Note: the PDK is modified. The flow below ran on IHP SG13G2 with a modified .lib file, in which the cells' delays, pin capacitances and power were randomly rescaled. The results are therefore not those of the original IHP SG13G2. The other PDK files (.lef, .gds, wire RC) are unchanged.

[src/rtl/nist_seq_pkg.sv]
// Shared types and constants for the entropy-test run sequencer.
// Holds the FSM state encoding, default phase lengths and checker test indices.
package nist_seq_pkg;

  typedef enum logic [2:0] {
    S_IDLE = 3'd0,
    S_ARST = 3'd1,
    S_STEP = 3'd2,
    S_WARM = 3'd3,
    S_TEST = 3'd4,
    S_EVAL = 3'd5,
    S_DONE = 3'd6
  } seq_state_e;

  localparam int unsigned DEF_RST_CYC = 32'd4;
  localparam int unsigned DEF_WARMUP  = 32'd64;
  localparam int unsigned DEF_WINDOW  = 32'd128;

  // Bit positions of error1..error4 in err_in and counter slots in fail_cnt.
  localparam int unsigned TEST_E1 = 32'd0;
  localparam int unsigned TEST_E2 = 32'd1;
  localparam int unsigned TEST_E3 = 32'd2;
  localparam int unsigned TEST_E4 = 32'd3;

  function automatic int unsigned max4(input int unsigned a, input int unsigned b,
                                       input int unsigned c, input int unsigned d);
    int unsigned m;
    m = a;
    if (b > m) m = b; else m = m;
    if (c > m) m = c; else m = m;
    if (d > m) m = d; else m = m;
    return m;
  endfunction

endpackage

[src/rtl/nist_phase_timer.sv]
// Loadable down-counter shared by every timed phase of the run sequencer.
// Holds at zero once expired; also exposes the LSB of its next value.
module nist_phase_timer #(
  parameter int unsigned W = 8
) (
  input  logic         clk,
  input  logic         rst,
  input  logic         load_i,
  input  logic [W-1:0] value_i,
  output logic         zero_o,
  output logic         odd_next_o
);

  logic [W-1:0] cnt_q;
  logic [W-1:0] cnt_d;

  assign zero_o     = (cnt_q == '0);
  assign odd_next_o = cnt_d[0];

  // Next count: load wins, otherwise decrement until zero.
  always_comb begin
    cnt_d = cnt_q;
    if (load_i) begin
      cnt_d = value_i;
    end else if (cnt_q != '0) begin
      cnt_d = cnt_q - W'(1);
    end else begin
      cnt_d = cnt_q;
    end
  end

  // Counter register.
  always_ff @(posedge clk) begin
    if (rst) begin
      cnt_q <= '0;
    end else begin
      cnt_q <= cnt_d;
    end
  end

endmodule

[src/rtl/nist_run_sequencer.sv]
// Campaign controller: per run resets the ALFSR, steps the configurator, warms up,
// opens a checker window and folds the sticky error flags into saturating counters.
module nist_run_sequencer
  import nist_seq_pkg::*;
#(
  parameter int unsigned RST_CYC = DEF_RST_CYC,
  parameter int unsigned WARMUP  = DEF_WARMUP,
  parameter int unsigned WINDOW  = DEF_WINDOW,
  parameter int unsigned STEP_W  = 32'd4,
  parameter int unsigned RUNS_W  = 32'd8,
  parameter int unsigned CNT_W   = 32'd8
) (
  input  logic                 clk,
  input  logic                 rst,
  input  logic                 start,
  input  logic                 abort,
  input  logic [RUNS_W-1:0]    n_runs,
  input  logic [STEP_W-1:0]    cfg_steps,
  input  logic [3:0]           err_in,
  output logic                 lfsr_clk,
  output logic                 alfsr_rst_n,
  output logic                 nist_rst_n,
  output logic                 busy,
  output logic                 done,
  output logic [RUNS_W-1:0]    run_cnt,
  output logic [4*CNT_W-1:0]   fail_cnt,
  output logic                 any_fail
);

  localparam int unsigned TMR_MAX = max4(RST_CYC, WARMUP, WINDOW, 32'd2 << STEP_W);
  localparam int unsigned TMR_W   = $clog2(TMR_MAX + 32'd1);

  seq_state_e state_q, state_d;
  logic [RUNS_W-1:0]  n_runs_q, n_runs_d;
  logic [STEP_W-1:0]  steps_q, steps_d;
  logic [RUNS_W-1:0]  run_cnt_q, run_cnt_d;
  logic [4*CNT_W-1:0] fail_q, fail_d;
  logic [3:0]         err_lat_q, err_lat_d;
  logic               lfsr_clk_q, alfsr_rst_n_q, nist_rst_n_q, busy_q, done_q, any_fail_q;
  logic               lfsr_clk_d, alfsr_rst_n_d, nist_rst_n_d, busy_d, done_d;

  logic               tmr_load_s;
  logic [TMR_W-1:0]   tmr_val_s;
  logic               tmr_zero_s;
  logic               tmr_odd_next_s;
  logic               in_busy_s;

  function automatic logic [CNT_W-1:0] sat_inc(input logic [CNT_W-1:0] v);
    if (&v) return v;
    else    return v + CNT_W'(1);
  endfunction

  nist_phase_timer #(.W(TMR_W)) u_timer (
    .clk        (clk),
    .rst        (rst),
    .load_i     (tmr_load_s),
    .value_i    (tmr_val_s),
    .zero_o     (tmr_zero_s),
    .odd_next_o (tmr_odd_next_s)
  );

  assign in_busy_s = (state_q == S_ARST) || (state_q == S_STEP) || (state_q == S_WARM) ||
                     (state_q == S_TEST) || (state_q == S_EVAL);

  // Next-state, timer load and campaign bookkeeping.
  always_comb begin
    state_d    = state_q;
    n_runs_d   = n_runs_q;
    steps_d    = steps_q;
    run_cnt_d  = run_cnt_q;
    fail_d     = fail_q;
    err_lat_d  = err_lat_q;
    tmr_load_s = 1'b0;
    tmr_val_s  = '0;
    case (state_q)
      S_IDLE: begin
        if (start) begin
          n_runs_d  = n_runs;
          steps_d   = cfg_steps;
          run_cnt_d = '0;
          fail_d    = '0;
          if (n_runs == '0) begin
            state_d = S_DONE;
          end else begin
            state_d    = S_ARST;
            tmr_load_s = 1'b1;
            tmr_val_s  = TMR_W'(RST_CYC - 32'd1);
          end
        end else begin
          state_d = S_IDLE;
        end
      end
      S_ARST: begin
        if (!tmr_zero_s) begin
          state_d = S_ARST;
        end else if (steps_q == '0) begin
          state_d    = S_WARM;
          tmr_load_s = 1'b1;
          tmr_val_s  = TMR_W'(WARMUP - 32'd1);
        end else begin
          // One count per half-period; odd counts are the high halves.
          state_d    = S_STEP;
          tmr_load_s = 1'b1;
          tmr_val_s  = TMR_W'({steps_q, 1'b0}) - TMR_W'(1);
        end
      end
      S_STEP: begin
        if (tmr_zero_s) begin
          state_d    = S_WARM;
          tmr_load_s = 1'b1;
          tmr_val_s  = TMR_W'(WARMUP - 32'd1);
        end else begin
          state_d = S_STEP;
        end
      end
      S_WARM: begin
        if (tmr_zero_s) begin
          state_d    = S_TEST;
          tmr_load_s = 1'b1;
          tmr_val_s  = TMR_W'(WINDOW - 32'd1);
          err_lat_d  = 4'b0000;
        end else begin
          state_d = S_WARM;
        end
      end
      S_TEST: begin
        err_lat_d = err_lat_q | err_in;
        if (tmr_zero_s) begin
          state_d = S_EVAL;
        end else begin
          state_d = S_TEST;
        end
      end
      S_EVAL: begin
        if (err_lat_q[TEST_E1]) fail_d[TEST_E1*CNT_W +: CNT_W] = sat_inc(fail_q[TEST_E1*CNT_W +: CNT_W]);
        else                    fail_d[TEST_E1*CNT_W +: CNT_W] = fail_q[TEST_E1*CNT_W +: CNT_W];
        if (err_lat_q[TEST_E2]) fail_d[TEST_E2*CNT_W +: CNT_W] = sat_inc(fail_q[TEST_E2*CNT_W +: CNT_W]);
        else                    fail_d[TEST_E2*CNT_W +: CNT_W] = fail_q[TEST_E2*CNT_W +: CNT_W];
        if (err_lat_q[TEST_E3]) fail_d[TEST_E3*CNT_W +: CNT_W] = sat_inc(fail_q[TEST_E3*CNT_W +: CNT_W]);
        else                    fail_d[TEST_E3*CNT_W +: CNT_W] = fail_q[TEST_E3*CNT_W +: CNT_W];
        if (err_lat_q[TEST_E4]) fail_d[TEST_E4*CNT_W +: CNT_W] = sat_inc(fail_q[TEST_E4*CNT_W +: CNT_W]);
        else                    fail_d[TEST_E4*CNT_W +: CNT_W] = fail_q[TEST_E4*CNT_W +: CNT_W];
        run_cnt_d = run_cnt_q + RUNS_W'(1);
        if (run_cnt_d == n_runs_q) begin
          state_d = S_DONE;
        end else begin
          state_d    = S_ARST;
          tmr_load_s = 1'b1;
          tmr_val_s  = TMR_W'(RST_CYC - 32'd1);
        end
      end
      S_DONE: begin
        state_d = S_IDLE;
      end
      default: begin
        state_d = S_IDLE;
      end
    endcase
    // Abort discards the run in progress, including an EVAL in flight.
    if (abort && in_busy_s) begin
      state_d    = S_IDLE;
      run_cnt_d  = run_cnt_q;
      fail_d     = fail_q;
      err_lat_d  = err_lat_q;
      tmr_load_s = 1'b0;
    end else begin
      state_d = state_d;
    end
  end

  // Output decode from the next state so every output leaves a flop.
  always_comb begin
    busy_d        = 1'b0;
    done_d        = 1'b0;
    alfsr_rst_n_d = 1'b0;
    nist_rst_n_d  = 1'b0;
    lfsr_clk_d    = 1'b0;
    case (state_d)
      S_ARST: begin
        busy_d = 1'b1;
      end
      S_STEP: begin
        busy_d     = 1'b1;
        lfsr_clk_d = tmr_odd_next_s;
      end
      S_WARM: begin
        busy_d        = 1'b1;
        alfsr_rst_n_d = 1'b1;
      end
      S_TEST, S_EVAL: begin
        busy_d        = 1'b1;
        alfsr_rst_n_d = 1'b1;
        nist_rst_n_d  = 1'b1;
      end
      S_DONE: begin
        done_d = 1'b1;
      end
      default: begin
        busy_d = 1'b0;
      end
    endcase
  end

  // State, campaign registers and registered outputs.
  always_ff @(posedge clk) begin
    if (rst) begin
      state_q       <= S_IDLE;
      n_runs_q      <= '0;
      steps_q       <= '0;
      run_cnt_q     <= '0;
      fail_q        <= '0;
      err_lat_q     <= 4'b0000;
      lfsr_clk_q    <= 1'b0;
      alfsr_rst_n_q <= 1'b0;
      nist_rst_n_q  <= 1'b0;
      busy_q        <= 1'b0;
      done_q        <= 1'b0;
      any_fail_q    <= 1'b0;
    end else begin
      state_q       <= state_d;
      n_runs_q      <= n_runs_d;
      steps_q       <= steps_d;
      run_cnt_q     <= run_cnt_d;
      fail_q        <= fail_d;
      err_lat_q     <= err_lat_d;
      lfsr_clk_q    <= lfsr_clk_d;
      alfsr_rst_n_q <= alfsr_rst_n_d;
      nist_rst_n_q  <= nist_rst_n_d;
      busy_q        <= busy_d;
      done_q        <= done_d;
      any_fail_q    <= |fail_d;
    end
  end

  assign lfsr_clk    = lfsr_clk_q;
  assign alfsr_rst_n = alfsr_rst_n_q;
  assign nist_rst_n  = nist_rst_n_q;
  assign busy        = busy_q;
  assign done        = done_q;
  assign run_cnt     = run_cnt_q;
  assign fail_cnt    = fail_q;
  assign any_fail    = any_fail_q;

endmodule
[config.mk]
export PLATFORM = ihp-sg13g2
export DESIGN_NAME = nist_run_sequencer
export DESIGN_NICKNAME = d
export VERILOG_FILES = /design/src/rtl/nist_seq_pkg.sv /design/src/rtl/nist_phase_timer.sv /design/src/rtl/nist_run_sequencer.sv
export SDC_FILE = /design/constraint.sdc
export NUM_CORES = 1
export LEC_CHECK = 0
export ABC_AREA = 1
export BUFFER_PORTS_ARGS = -buffer_cell sg13g2_buf_1
export CAP_MARGIN = 20
export CORE_MARGIN = 25
export CORE_UTILIZATION = 45
export CTS_CLUSTER_SIZE = 5
export DETAILED_ROUTE_END_ITERATION = 10
export LIB_FILES = /design/modified/sg13g2_stdcell_typ_1p20V_25C.lib
export PLACE_DENSITY_LB_ADDON = 0.12
export SLEW_MARGIN = 20
export SYNTH_ARGS = -nofsm -noshare
export SYNTH_HDL_FRONTEND = slang
export SYNTH_SLANG_ARGS = --single-unit
[constraint.sdc]
create_clock -name clk -period 2.21 [get_ports clk]
set_clock_uncertainty 0.1 [all_clocks]
set_input_delay 0.442 -clock clk [delete_from_list [all_inputs] [get_ports clk]]
set_output_delay 0.442 -clock clk [all_outputs]
set_load 0.01 [all_outputs]
[ihp-sg13g2_excerpts/config.mk]
# Some lines of ihp-sg13g2/config.mk
# The design's config.mk overrides what is set with ?=.
export DONT_USE_CELLS += \
sg13g2_lgcp_1 \
sg13g2_sighold \
sg13g2_slgcp_1 \
sg13g2_dfrbp_2
export MIN_ROUTING_LAYER    ?= Metal2
export MAX_ROUTING_LAYER    ?= Metal5
[ihp-sg13g2_excerpts/tech.lef]
# Some lines of ihp-sg13g2/lef/sg13g2_tech.lef
LAYER Metal1
  TYPE ROUTING ;
  DIRECTION HORIZONTAL ;
  PITCH 0.42 ;
  WIDTH 0.16 ;
END Metal1
LAYER Metal2
  TYPE ROUTING ;
  DIRECTION VERTICAL ;
  PITCH 0.48 ;
  WIDTH 0.20 ;
END Metal2
LAYER Metal3
  TYPE ROUTING ;
  DIRECTION HORIZONTAL ;
  PITCH 0.42 ;
  WIDTH 0.20 ;
END Metal3
LAYER Metal4
  TYPE ROUTING ;
  DIRECTION VERTICAL ;
  PITCH 0.48 ;
  WIDTH 0.20 ;
END Metal4
LAYER Metal5
  TYPE ROUTING ;
  DIRECTION HORIZONTAL ;
  PITCH 0.42 ;
  WIDTH 0.20 ;
END Metal5
# Some lines of ihp-sg13g2/lef/sg13g2_stdcell.lef
SITE CoreSite
  CLASS CORE ;
  SIZE 0.48 BY 3.78 ;
END CoreSite
[ihp-sg13g2_excerpts/setRC.tcl]
# Some lines of ihp-sg13g2/setRC.tcl
# kohm/um and pF/um, for estimates until the routed wires are extracted.
set_layer_rc -layer Metal2 -resistance 2.53519E-03 -capacitance 1.69121E-04
set_layer_rc -layer Metal3 -resistance 1.54329E-03 -capacitance 1.82832E-04
set_layer_rc -layer Metal4 -resistance 6.31424E-04 -capacitance 1.66454E-04
set_layer_rc -layer Metal5 -resistance 6.84051E-04 -capacitance 8.57431E-05
set_wire_rc -signal -resistance 2.07259E-03 -capacitance 1.73072E-04
set_wire_rc -clock -resistance 2.48603E-03 -capacitance 1.44812E-04
[ihp-sg13g2_excerpts/modified/cells.lib]
/* modified .lib (not the original values) */
/* Excerpt of the modified library that the flow read. Cells: for some kinds of gate, the type with
   the most total area after synthesis. It also covers part of the worst setup path after layout.
   Some of that path's arcs have their delay table, with only the index points near the path's slews
   and loads. Of an arc's conditions, only those that set its delay on the path are kept. Further
   tables are examples, with their first few index points only. Other cells, attributes and tables
   are omitted. */
/* /design/modified/sg13g2_stdcell_typ_1p20V_25C.lib (modified) */
library (sg13g2_stdcell_typ_1p20V_25C) {
  delay_model : table_lookup;
  capacitive_load_unit (1,pf);
  leakage_power_unit : "1pW";
  time_unit : "1ns";
  voltage_unit : "1V";
  nom_voltage : 1.2;
  power_lut_template (POWER_7x7ds1) {
    variable_1 : input_transition_time;
    variable_2 : total_output_net_capacitance;
  }
  lu_table_template (TIMING_DELAY_7x7ds1) {
    variable_1 : input_net_transition;
    variable_2 : total_output_net_capacitance;
  }
  power_lut_template (passive_POWER_7x1ds1) {
    variable_1 : input_transition_time;
  }
  cell (sg13g2_a21oi_1) {
    area : 9.072;
    cell_leakage_power : 192.321;
    pin (Y) {
      direction : "output";
      function : "!((A1*A2)+B1)";
      internal_power () {
        related_pin : "B1";
        rise_power (POWER_7x7ds1) {
          index_1 ("0.0186, 0.0966, 0.174");
          index_2 ("0.001, 0.0234, 0.039");
          values ( \
            "0.00158744, 0.00190417, 0.00187495", \
            "0.00154536, 0.00172801, 0.00176201", \
            "0.00165437, 0.00167382, 0.00171594" \
          );
        }
      }
    }
    pin (A1) {
      direction : "input";
      capacitance : 0.00370712;
      rise_capacitance : 0.00367268;
      fall_capacitance : 0.00374156;
    }
    pin (A2) {
      direction : "input";
      capacitance : 0.00375087;
      rise_capacitance : 0.00380786;
      fall_capacitance : 0.00369389;
    }
    pin (B1) {
      direction : "input";
      capacitance : 0.0035403;
      rise_capacitance : 0.00362702;
      fall_capacitance : 0.00345358;
    }
  }
  cell (sg13g2_a22oi_1) {
    area : 10.8486;
    pin (Y) {
      direction : "output";
      function : "!((A1*A2)+(B1*B2))";
      timing () {
        related_pin : "A1";
        timing_sense : negative_unate;
        timing_type : combinational;
        when : "(A2 * B1)";
        cell_rise (TIMING_DELAY_7x7ds1) {
          index_1 ("0.0186, 0.0966, 0.174");
          index_2 ("0.001, 0.0234, 0.039");
          values ( \
            "0.0297414, 0.102053, 0.151658", \
            "0.0451154, 0.120371, 0.170181", \
            "0.0542578, 0.135618, 0.185874" \
          );
        }
      }
    }
    pin (A1) {
      direction : "input";
      capacitance : 0.00381744;
      rise_capacitance : 0.0037891;
      fall_capacitance : 0.00384578;
    }
    pin (A2) {
      direction : "input";
      capacitance : 0.0038077;
      rise_capacitance : 0.00387088;
      fall_capacitance : 0.00374453;
    }
    pin (B1) {
      direction : "input";
      capacitance : 0.00373658;
      rise_capacitance : 0.00390531;
      fall_capacitance : 0.00356786;
    }
    pin (B2) {
      direction : "input";
      capacitance : 0.00370893;
      rise_capacitance : 0.00378691;
      fall_capacitance : 0.00363096;
    }
  }
  cell (sg13g2_and3_1) {
    area : 12.7008;
    cell_leakage_power : 117.33;
    pin (X) {
      direction : "output";
      function : "(A*B*C)";
      timing () {
        related_pin : "A";
        timing_sense : positive_unate;
        timing_type : combinational;
        cell_rise (TIMING_DELAY_7x7ds1) {
          index_1 ("0.0186, 0.0966");
          index_2 ("0.001, 0.0234");
          values ( \
            "0.0584353, 0.10758", \
            "0.079105, 0.128582" \
          );
        }
      }
    }
    pin (A) {
      direction : "input";
      capacitance : 0.00213;
      rise_capacitance : 0.00212402;
      fall_capacitance : 0.00213598;
    }
    pin (B) {
      direction : "input";
      capacitance : 0.0021121;
      rise_capacitance : 0.00214749;
      fall_capacitance : 0.00207672;
    }
    pin (C) {
      direction : "input";
      capacitance : 0.00211888;
      rise_capacitance : 0.00216435;
      fall_capacitance : 0.00207341;
    }
  }
  cell (sg13g2_buf_1) {
    area : 7.2576;
    cell_leakage_power : 93.7694;
    pin (X) {
      direction : "output";
      function : "A";
      timing () {
        related_pin : "A";
        timing_sense : positive_unate;
        timing_type : combinational;
        cell_fall (TIMING_DELAY_7x7ds1) {
          index_1 ("0.0186, 0.0966");
          index_2 ("0.039, 0.0648");
          values ( \
            "0.0885199, 0.124104", \
            "0.109793, 0.145405" \
          );
        }
      }
    }
    pin (A) {
      direction : "input";
      capacitance : 0.00201442;
      rise_capacitance : 0.00204053;
      fall_capacitance : 0.0019883;
    }
  }
  cell (sg13g2_dfrbpq_1) {
    area : 48.9888;
    cell_leakage_power : 816.826;
    pin (Q) {
      direction : "output";
      function : "IQ";
      timing () {
        related_pin : "CLK";
        timing_sense : non_unate;
        timing_type : rising_edge;
        cell_rise (TIMING_DELAY_7x7ds1) {
          index_1 ("0.0186, 0.0966, 0.174");
          index_2 ("0.0234, 0.039");
          values ( \
            "0.170598, 0.203951", \
            "0.199971, 0.233413", \
            "0.219643, 0.253077" \
          );
        }
      }
    }
    pin (CLK) {
      direction : "input";
      capacitance : 0.00332362;
      rise_capacitance : 0.00356322;
      fall_capacitance : 0.00304408;
      internal_power () {
        rise_power (passive_POWER_7x1ds1) {
          index_1 ("0.0186, 0.0966");
          values ( \
            "0.00729089, 0.00703593" \
          );
        }
      }
    }
    pin (D) {
      direction : "input";
      capacitance : 0.00170354;
      rise_capacitance : 0.00169144;
      fall_capacitance : 0.00171566;
    }
    pin (RESET_B) {
      direction : "input";
      capacitance : 0.00610399;
      rise_capacitance : 0.00611591;
      fall_capacitance : 0.00609406;
    }
    ff (IQ,IQN) {
      clear : "RESET_B'";
      clocked_on : "CLK";
      next_state : "D";
    }
  }
  cell (sg13g2_inv_1) {
    area : 5.4432;
    cell_leakage_power : 103.955;
    pin (Y) {
      direction : "output";
      function : "!(A)";
      timing () {
        related_pin : "A";
        timing_sense : negative_unate;
        timing_type : combinational;
        cell_fall (TIMING_DELAY_7x7ds1) {
          index_1 ("0.0966, 0.174");
          index_2 ("0.001, 0.0234");
          values ( \
            "0.0289695, 0.0860305", \
            "0.036797, 0.110883" \
          );
        }
      }
      internal_power () {
        related_pin : "A";
        rise_power (POWER_7x7ds1) {
          index_1 ("0.0186, 0.0966, 0.174");
          index_2 ("0.001, 0.0234, 0.039");
          values ( \
            "0.00156392, 0.00201111, 0.00200496", \
            "0.00156346, 0.00176218, 0.00184114", \
            "0.00175244, 0.0017048, 0.0017525" \
          );
        }
      }
    }
    pin (A) {
      direction : "input";
      capacitance : 0.00309685;
      rise_capacitance : 0.00315274;
      fall_capacitance : 0.00304097;
    }
  }
  cell (sg13g2_nand2_1) {
    area : 7.2576;
    cell_leakage_power : 72.3086;
    pin (Y) {
      direction : "output";
      function : "!(A*B)";
      timing () {
        related_pin : "A";
        timing_sense : negative_unate;
        timing_type : combinational;
        cell_fall (TIMING_DELAY_7x7ds1) {
          index_1 ("0.0966, 0.174");
          index_2 ("0.039, 0.0648");
          values ( \
            "0.202556, 0.295314", \
            "0.237767, 0.33212" \
          );
        }
      }
    }
    pin (A) {
      direction : "input";
      capacitance : 0.00320338;
      rise_capacitance : 0.00324968;
      fall_capacitance : 0.00315708;
    }
    pin (B) {
      direction : "input";
      capacitance : 0.00330571;
      rise_capacitance : 0.00343659;
      fall_capacitance : 0.00317482;
    }
  }
  cell (sg13g2_nor2_1) {
    area : 7.2576;
    cell_leakage_power : 101.996;
    pin (Y) {
      direction : "output";
      function : "!(A+B)";
    }
    pin (A) {
      direction : "input";
      capacitance : 0.00258458;
      rise_capacitance : 0.00256035;
      fall_capacitance : 0.0026088;
    }
    pin (B) {
      direction : "input";
      capacitance : 0.0024812;
      rise_capacitance : 0.00254385;
      fall_capacitance : 0.00241854;
    }
  }
  cell (sg13g2_nor3_1) {
    area : 9.072;
    pin (Y) {
      direction : "output";
      function : "!(A+B+C)";
      timing () {
        related_pin : "C";
        timing_sense : negative_unate;
        timing_type : combinational;
        cell_rise (TIMING_DELAY_7x7ds1) {
          index_1 ("0.0186, 0.0966, 0.174");
          index_2 ("0.001, 0.0234, 0.039");
          values ( \
            "0.0445257, 0.207281, 0.317939", \
            "0.0647417, 0.231109, 0.342201", \
            "0.0780821, 0.255674, 0.366512" \
          );
        }
      }
    }
    pin (A) {
      direction : "input";
      capacitance : 0.00255933;
      rise_capacitance : 0.00252461;
      fall_capacitance : 0.00259405;
    }
    pin (B) {
      direction : "input";
      capacitance : 0.00256892;
      rise_capacitance : 0.00256075;
      fall_capacitance : 0.0025771;
    }
    pin (C) {
      direction : "input";
      capacitance : 0.00246395;
      rise_capacitance : 0.00252975;
      fall_capacitance : 0.00239814;
    }
  }
  cell (sg13g2_o21ai_1) {
    area : 9.072;
    cell_leakage_power : 214.022;
    pin (Y) {
      direction : "output";
      function : "!((A1+A2)*B1)";
      timing () {
        related_pin : "A1";
        timing_sense : negative_unate;
        timing_type : combinational;
        cell_rise (TIMING_DELAY_7x7ds1) {
          index_1 ("0.0186, 0.0966");
          index_2 ("0.001, 0.0234, 0.039");
          values ( \
            "0.0588205, 0.196792, 0.291266", \
            "0.0839065, 0.225308, 0.320031" \
          );
        }
      }
    }
    pin (A1) {
      direction : "input";
      capacitance : 0.00364127;
      rise_capacitance : 0.00374131;
      fall_capacitance : 0.00354123;
    }
    pin (A2) {
      direction : "input";
      capacitance : 0.00360785;
      rise_capacitance : 0.00380974;
      fall_capacitance : 0.00340595;
    }
    pin (B1) {
      direction : "input";
      capacitance : 0.0034664;
      rise_capacitance : 0.00356359;
      fall_capacitance : 0.00336921;
    }
  }
  cell (sg13g2_tiehi) {
    area : 7.2576;
    cell_leakage_power : 96.3897;
    pin (L_HI) {
      direction : "output";
      function : "1";
    }
  }
  cell (sg13g2_xnor2_1) {
    area : 14.5152;
    cell_leakage_power : 327.209;
    pin (Y) {
      direction : "output";
      function : "!(A^B)";
      timing () {
        related_pin : "A";
        timing_sense : non_unate;
        timing_type : combinational;
        cell_rise (TIMING_DELAY_7x7ds1) {
          index_1 ("0.0186, 0.0966");
          index_2 ("0.001, 0.0234, 0.039");
          values ( \
            "0.0266541, 0.0913434, 0.13541", \
            "0.0401495, 0.107106, 0.151351" \
          );
        }
      }
    }
    pin (A) {
      direction : "input";
      capacitance : 0.00505961;
      rise_capacitance : 0.00508948;
      fall_capacitance : 0.00502974;
    }
    pin (B) {
      direction : "input";
      capacitance : 0.00457948;
      rise_capacitance : 0.00459865;
      fall_capacitance : 0.00456031;
    }
  }
}
The following results are with the modified .lib, not the original.
-- Yosys cells after proc, flatten, opt, wreduce, memory -nomap -nowiden
Index checks and enable logic that the tools add are counted.
- register bits after elaboration: 73
- input bits: 20
- logic and storage cells: 109
- add/subtract/negate cells: 7
- equal/unequal tests: 14
- muxes and demuxes: 45
- bitwise operators: 3
- reduce and logical (&&, ||, !) cells: 26
- operators by type and width (kind ; count):
    2-to-1 mux 8 bit ; 13
    2-to-1 mux 32 bit ; 2
    one-hot mux 32 bit (2 select lines) ; 1
    adder 8 x 1 -> 8 bit (second input constant) ; 5
    one-hot mux 8 bit (5 select lines) ; 1
    AND reduction 8 bit ; 4
    OR reduction 32 bit ; 1
    one-hot mux 3 bit (6 select lines) ; 1
    zero test 8 bit ; 2
    one-hot mux 8 bit (2 select lines) ; 1
    equality test 3 bit (second input constant) ; 5
    2-to-1 mux 3 bit ; 5
    equality test 3 x 2 -> 1 bit (second input constant) ; 4
    2-to-1 mux 1 bit ; 12
    equality test 8 bit ; 1
    2-to-1 mux 2 bit ; 4
    one-hot mux 4 bit (2 select lines) ; 1
    nonzero test 8 bit ; 1
    subtractor 8 x 1 -> 8 bit (second input constant) ; 1
    2-to-1 mux 7 bit ; 1
    equality test 3 x 1 -> 1 bit (second input constant) ; 2
    2-to-1 mux 6 bit ; 1
    AND reduction 3 bit ; 2
    nonzero test 2 bit ; 3
    14 further kinds ; 21

-- Logic depth before layout (Yosys ltp)
- word-level depth: 10
- depth in mapped cells: 18
- mapped depth without buffers: 16

-- Hierarchy
Synthesis repeated with hierarchy kept, for this count alone.
- cell total of the unflattened synthesis: 575
- area total of the unflattened synthesis: 7942.0 um2
- modules (own cells, without submodules) (module ; instances ; cells an instance ; area an instance (um2) ; sequential area each (um2)):
    nist_run_sequencer ; 1 ; 520 ; 7102.0 ; 3184.3
    nist_phase_timer ; 1 ; 55 ; 840.0 ; 391.9

-- Least setup slack after synthesis
No wires, ideal clock.
- kind: input to register
- start: in start
- end: reg any_fail_q (netlist: any_fail)
- data arrival time: 1.054 ns
- data required time: 2.019 ns
- setup slack: 0.964 ns
- stages: 8
- cell sequence: nor2b_1 nor2_2 buf_2 a22oi_1 nand4_1 nand3b_1 nor3_1 a21oi_1
- cells in the longest elaborated chain, start to end: 4
- ends and longest elaborated chain (element ; RTL line ; RTL):
    start, declared ; nist_run_sequencer.sv:15 ; input logic start,
    2-to-1 mux 32 bit ; nist_run_sequencer.sv:77 ; if (start) begin
    one-hot mux 32 bit (2 select lines) ; nist_run_sequencer.sv:75 ; case (state_q)
    2-to-1 mux 32 bit ; nist_run_sequencer.sv:160 ; if (abort && in_busy_s) begin
    OR reduction 32 bit ; nist_run_sequencer.sv:231 ; any_fail_q <= |fail_d;
    end signal, assigned ; nist_run_sequencer.sv:231 ;
    end, declared ; nist_run_sequencer.sv:39 ; logic lfsr_clk_q, alfsr_rst_n_q, nist_rst_n_q, busy_q, done_q, any_fail_q;
No other way between the ends.
A chain may end at the register's enable or synchronous reset.

-- Final worst setup path
- start: reg state_q[0]
- end: reg any_fail_q (netlist: any_fail)
- cells in the longest elaborated chain, start to end: 8
- ends and longest elaborated chain (element ; RTL line ; RTL):
    start, declared ; nist_run_sequencer.sv:33 ; seq_state_e state_q, state_d;
    start signal, assigned ; nist_run_sequencer.sv:220 ; state_q <= state_d;
    equality test 3 x 1 -> 1 bit / equality test 3 x 2 -> 1 bit (equally long branches) ; nist_run_sequencer.sv:62 ; assign in_busy_s = (state_q == S_ARST) || (state_q == S_STEP) || (state_q == S_WARM) ||
    logical OR 1 bit (3 in a row) ; nist_run_sequencer.sv:62 ;
    logical OR 1 bit ; nist_run_sequencer.sv:63 ; (state_q == S_TEST) || (state_q == S_EVAL);
    logical AND 1 bit ; nist_run_sequencer.sv:160 ;
    2-to-1 mux 32 bit * ; nist_run_sequencer.sv:160 ;
    OR reduction 32 bit * ; nist_run_sequencer.sv:231 ;
Every way passes the cells marked *; elsewhere a longest branch is shown, timed or not.

-- Cells and area after synthesis, for the excerpt's cell types
- instances and area (library cell ; count ; area (um2)):
    dfrbpq_1 ; 73 ; 3576.2
    a21oi_1 ; 85 ; 771.1
    inv_1 ; 106 ; 577.0
    nor2_1 ; 74 ; 537.1
    a22oi_1 ; 33 ; 358.0
    xnor2_1 ; 19 ; 275.8
    nand2_1 ; 31 ; 225.0
    o21ai_1 ; 23 ; 208.7
    nor3_1 ; 19 ; 172.4
    buf_1 ; 12 ; 87.1
    and3_1 ; 6 ; 76.2
    tiehi ; 1 ; 7.3
    other types (19) ; 82 ; 932.6
    all cells ; 564 ; 7804.3

-- Slew, load and delay along the final worst setup path
With extracted wires. A load is pins plus wire; the timer also models wire resistance, so a delay can differ from the table's value at that load.
- kind: register to register
- clock arrival at the launching flip-flop: 0.1882 ns
- arc by arc (library cell ; pins ; edges ; input wire delay (ns) ; slew at the input (ns) ; load capacitance (pF) ; arc delay (ns) ; arrival at the output (ns)):
    dfrbpq_1 ; CLK to Q ; rise to rise ; 0.0000 ; 0.0196 ; 0.0305 ; 0.1860 ; 0.3742
    inv_1 ; A to Y ; rise to fall ; 0.0003 ; 0.0996 ; 0.0144 ; 0.0636 ; 0.4382
    nor3_2 ; B to Y ; fall to rise ; 0.0000 ; 0.0481 ; 0.0239 ; 0.1435 ; 0.5818
    nand2_1 ; A to Y ; rise to fall ; 0.0002 ; 0.1464 ; 0.0410 ; 0.2317 ; 0.8136
    inv_2 ; A to Y ; fall to rise ; 0.0012 ; 0.2151 ; 0.0387 ; 0.1098 ; 0.9247
    nor2_2 ; B to Y ; rise to fall ; 0.0004 ; 0.0960 ; 0.0258 ; 0.0730 ; 0.9981
    buf_1 ; A to X ; fall to fall ; 0.0002 ; 0.0698 ; 0.0450 ; 0.1102 ; 1.1084
    a22oi_1 ; A1 to Y ; fall to rise ; 0.0010 ; 0.0895 ; 0.0102 ; 0.0744 ; 1.1838
    nand4_1 ; C to Y ; rise to fall ; 0.0001 ; 0.0662 ; 0.0054 ; 0.1145 ; 1.2984
    nand3b_1 ; A_N to Y ; fall to fall ; 0.0001 ; 0.0862 ; 0.0074 ; 0.1257 ; 1.4242
    nor3_1 ; C to Y ; fall to rise ; 0.0001 ; 0.0761 ; 0.0055 ; 0.0926 ; 1.5169
    a21oi_1 ; A1 to Y ; rise to fall ; 0.0001 ; 0.0903 ; 0.0042 ; 0.0449 ; 1.5619
- data arrival time: 1.5619 ns
- data required time: 2.2096 ns
- setup slack: 0.6477 ns

The following results are with the modified .lib, not the original.
==> results.md <==
- Period minus WS final: 1.56 ns
- Yosys warning total: 1
- IR drop worst, VDD: 6.19 mV
- # clock sinks: 73
- Fin. max-slew vios: 0
- CTS buffer count: 17
- Critical Path Sink Type: flip-flop
- Post-route design area: 9270 um2
- WL/cell: 22.1 um
- Worst-skew pair later-pin latency: 0.19 ns
- Max-fanout violation count: 1
- Gr ovfl total: 0
- Post-Synthesis Cells: 564
- Rows: 34
- Non-filler cells, final: 729
- R2r setup slk: 0.65 ns
- H-tree levels: 4
- Transition time of the tightest slew-check pin: 0.241 ns
- Worst min-delay path class: flip-flop to flip-flop
- IO Count: 66
- Max-Cap Viols: 0
- DRT antenna net count: 0
- Die height: 182 um
- Yosys cell types: 31
- Area of the mapped netlist: 7810 um2
- Vias in the first global route: 4126
- Residual DRC: 0
- Worst setup path class: flip-flop to flip-flop
- R2r worst-path depth: 11
- Post_cts resized: 0
- Worst slew margin: 90.4%
- FF-to-FF Start: state_q[0]
- Pre-Repair DR Iteration Count: 4
- Crit-path max cell delay: 0.23 ns
- Register area share after synthesis: 45.8%
- CP startpoint kind: flip-flop
- Cells after DPL: 705
- Most frequent cells in the layout: inv_1 (106), buf_1 (90), a21oi_1 (85)
- RSZ-0062 raised after global routing: no
- Clock tree buffer depth: 2
- Cts hold-fix bufs: 0
- Post-DP Area: 8780 um2
- Pre-CTS setup slack: 0.574 ns
- Largest net degree at the start of global routing: 17
- Slowest CP cell: nand2_1
- Gpl congestion: 0.508
- Worst hold path cell count: 2
- Post-DR vias/cell: 5.47
- Die area: 33000 um2
- Die X: 182 um
- Diodes inserted: 0
- Crit path max fanout: 8
- I/O Buffers: 65
- Clock slew at reported path FFs: 0.02 ns
- Status: finished with violations
- Fraction of layout cells with a size suffix above 1: 6.58%
- Cell Pwr Density: 297 nW/um2
- Crit share post-route: 70.7%
- Pleak: 801 nW
- Wirelength, routed: 16100 um
- CTS tree: built
- Post-CTS setup buffer count: 0
- Tap cells: 0
- DRT iter0 DRCs: 206
- Syn Area/Cell: 13.8 um2
- Fin nets: 744
- Setup_tns: 0 ns
- Fillers: 1008
- Vias: 3984
- Final hold violation count: 0
- Initial antenna violation count: 0
- Worst hold path startpoint: n_runs_q[7]
- Worst hold endpoint: n_runs_q[7]
- Commonest non-fill, non-tap cell in the layout: inv_1
- Overall power: 2.75 mW
- Failing checks: max-fanout violations
- Req. time, crit path: 2.21 ns
- Final setup viols: 0
- Wire length of the first global-routing pass: 25900 um
- Initial core utilization: 46.3%
- Layout Area Growth over Synthesis: 18.8%
- Detailed Place HPWL: 13200 um
- Core Region: 16800 um2
- Total GRT Usage: 6.83%
- PnR worst setup slack: 0.648 ns
- Max frequency: 0.640 GHz
- Root Driver: buf_4
- Crit path DAT: 1.56 ns
- Cells along the critical path: inv_1 > nor3_2 > nand2_1 > inv_2 > nor2_2 > buf_1 > a22oi_1 > nand4_1 > nand3b_1 > nor3_1 > a21oi_1
- Reg-to-Reg End: any_fail
- #FFs+latches synth: 73
-- cells by family after synthesis --
logic type,Yosys count,synth area share [%]
xor gates and xnor gates,24,4.46
other,1,0.0930
and+or+nand+nor,184,20.3
buffers and inverters,132,10.6
DFF,73,45.8
AOI/OAI and AO/OA,150,18.7
-- power by group --
part           switching, mW  total [mW]  internal (mW)
combinational          0.418       0.562          0.144
clock                  0.395       0.861          0.465
sequential            0.0431        1.33           1.28
-- per-layer routing --
metal   wire length [um]  vias up  global-route usage, %
Metal3              7640       67                   11.5
Metal2              8120     1774                   16.3
Metal4               346        3                      0
Metal5                44        -                      0
Metal1                 -     2140                      -
-- critical path: cells and delay by family, from the launching register on --
family | cells | cell delay (ns)
AOI/OAI and AO/OA | 2 | 0.11
buffers and inverters | 3 | 0.28
DFF | 1 | 0.19
and+or+nand+nor | 6 | 0.77
-- registers in the layout (all words and copies together) (netlist names) --
register / flops
n_runs_q: 8
fail_cnt: 32
done: 1
err_lat_q: 4
lfsr_clk: 1
busy: 1
u_timer.cnt_q: 8
run_cnt: 8
steps_q: 4
any_fail: 1
alfsr_rst_n: 1
nist_rst_n: 1
state_q: 3
-- per-stage QoR --
step                      hold WS (ns)  util [%]
after global placement           0.101      52.1
after CTS                        0.111      55.1
after global routing             0.118      55.1
after floorplan                 0.0951         -
after detailed placement         0.107      52.1
final                            0.110      55.1
-- final cells by class --
cell class / count / area [um2] / area share [%]
timing repair buffer: 90 / 653 / 7.05
sequential: 73 / 3580 / 38.6
tie: 73 / 530 / 5.71
multi-input combinational: 358 / 3390 / 36.6
inverter: 111 / 624 / 6.73
clock buffer: 24 / 494 / 5.32
-- how the worst max path moves through the flow --
stage / startpoint / endpoint / slack, ns / cells after the start
3_5_place_dp: abort / any_fail / 0.57 / 11
5_1_grt: state_q[0] / any_fail / 0.46 / 11
2_1_floorplan: start / any_fail / 0.96 / 8
3_3_place_gp: abort / any_fail / 0.58 / 11
4_1_cts: state_q[0] / any_fail / 0.63 / 11
6_report: state_q[0] / any_fail / 0.65 / 11
-- cells in the mapped netlist, drive strengths merged --
master | number | area (um2)
and2 | 6 | 54.4
a21o | 5 | 63.5
nand4 | 4 | 43.5
buf | 21 | 203
inv | 111 | 624
a21oi | 89 | 829
and4 | 2 | 29.0
tiehi | 1 | 7.26
o21ai | 23 | 209
dfrbpq | 73 | 3580
nor2 | 82 | 624
and3 | 6 | 76.2
nand2 | 34 | 258
nand3 | 10 | 90.7
nand3b | 5 | 63.5
a22oi | 33 | 358
xnor2 | 19 | 276
nor4 | 2 | 21.8
xor2 | 5 | 72.6
nor2b | 11 | 103
nor3 | 22 | 221
No activity file was read; power rests on OpenSTA's default activity.
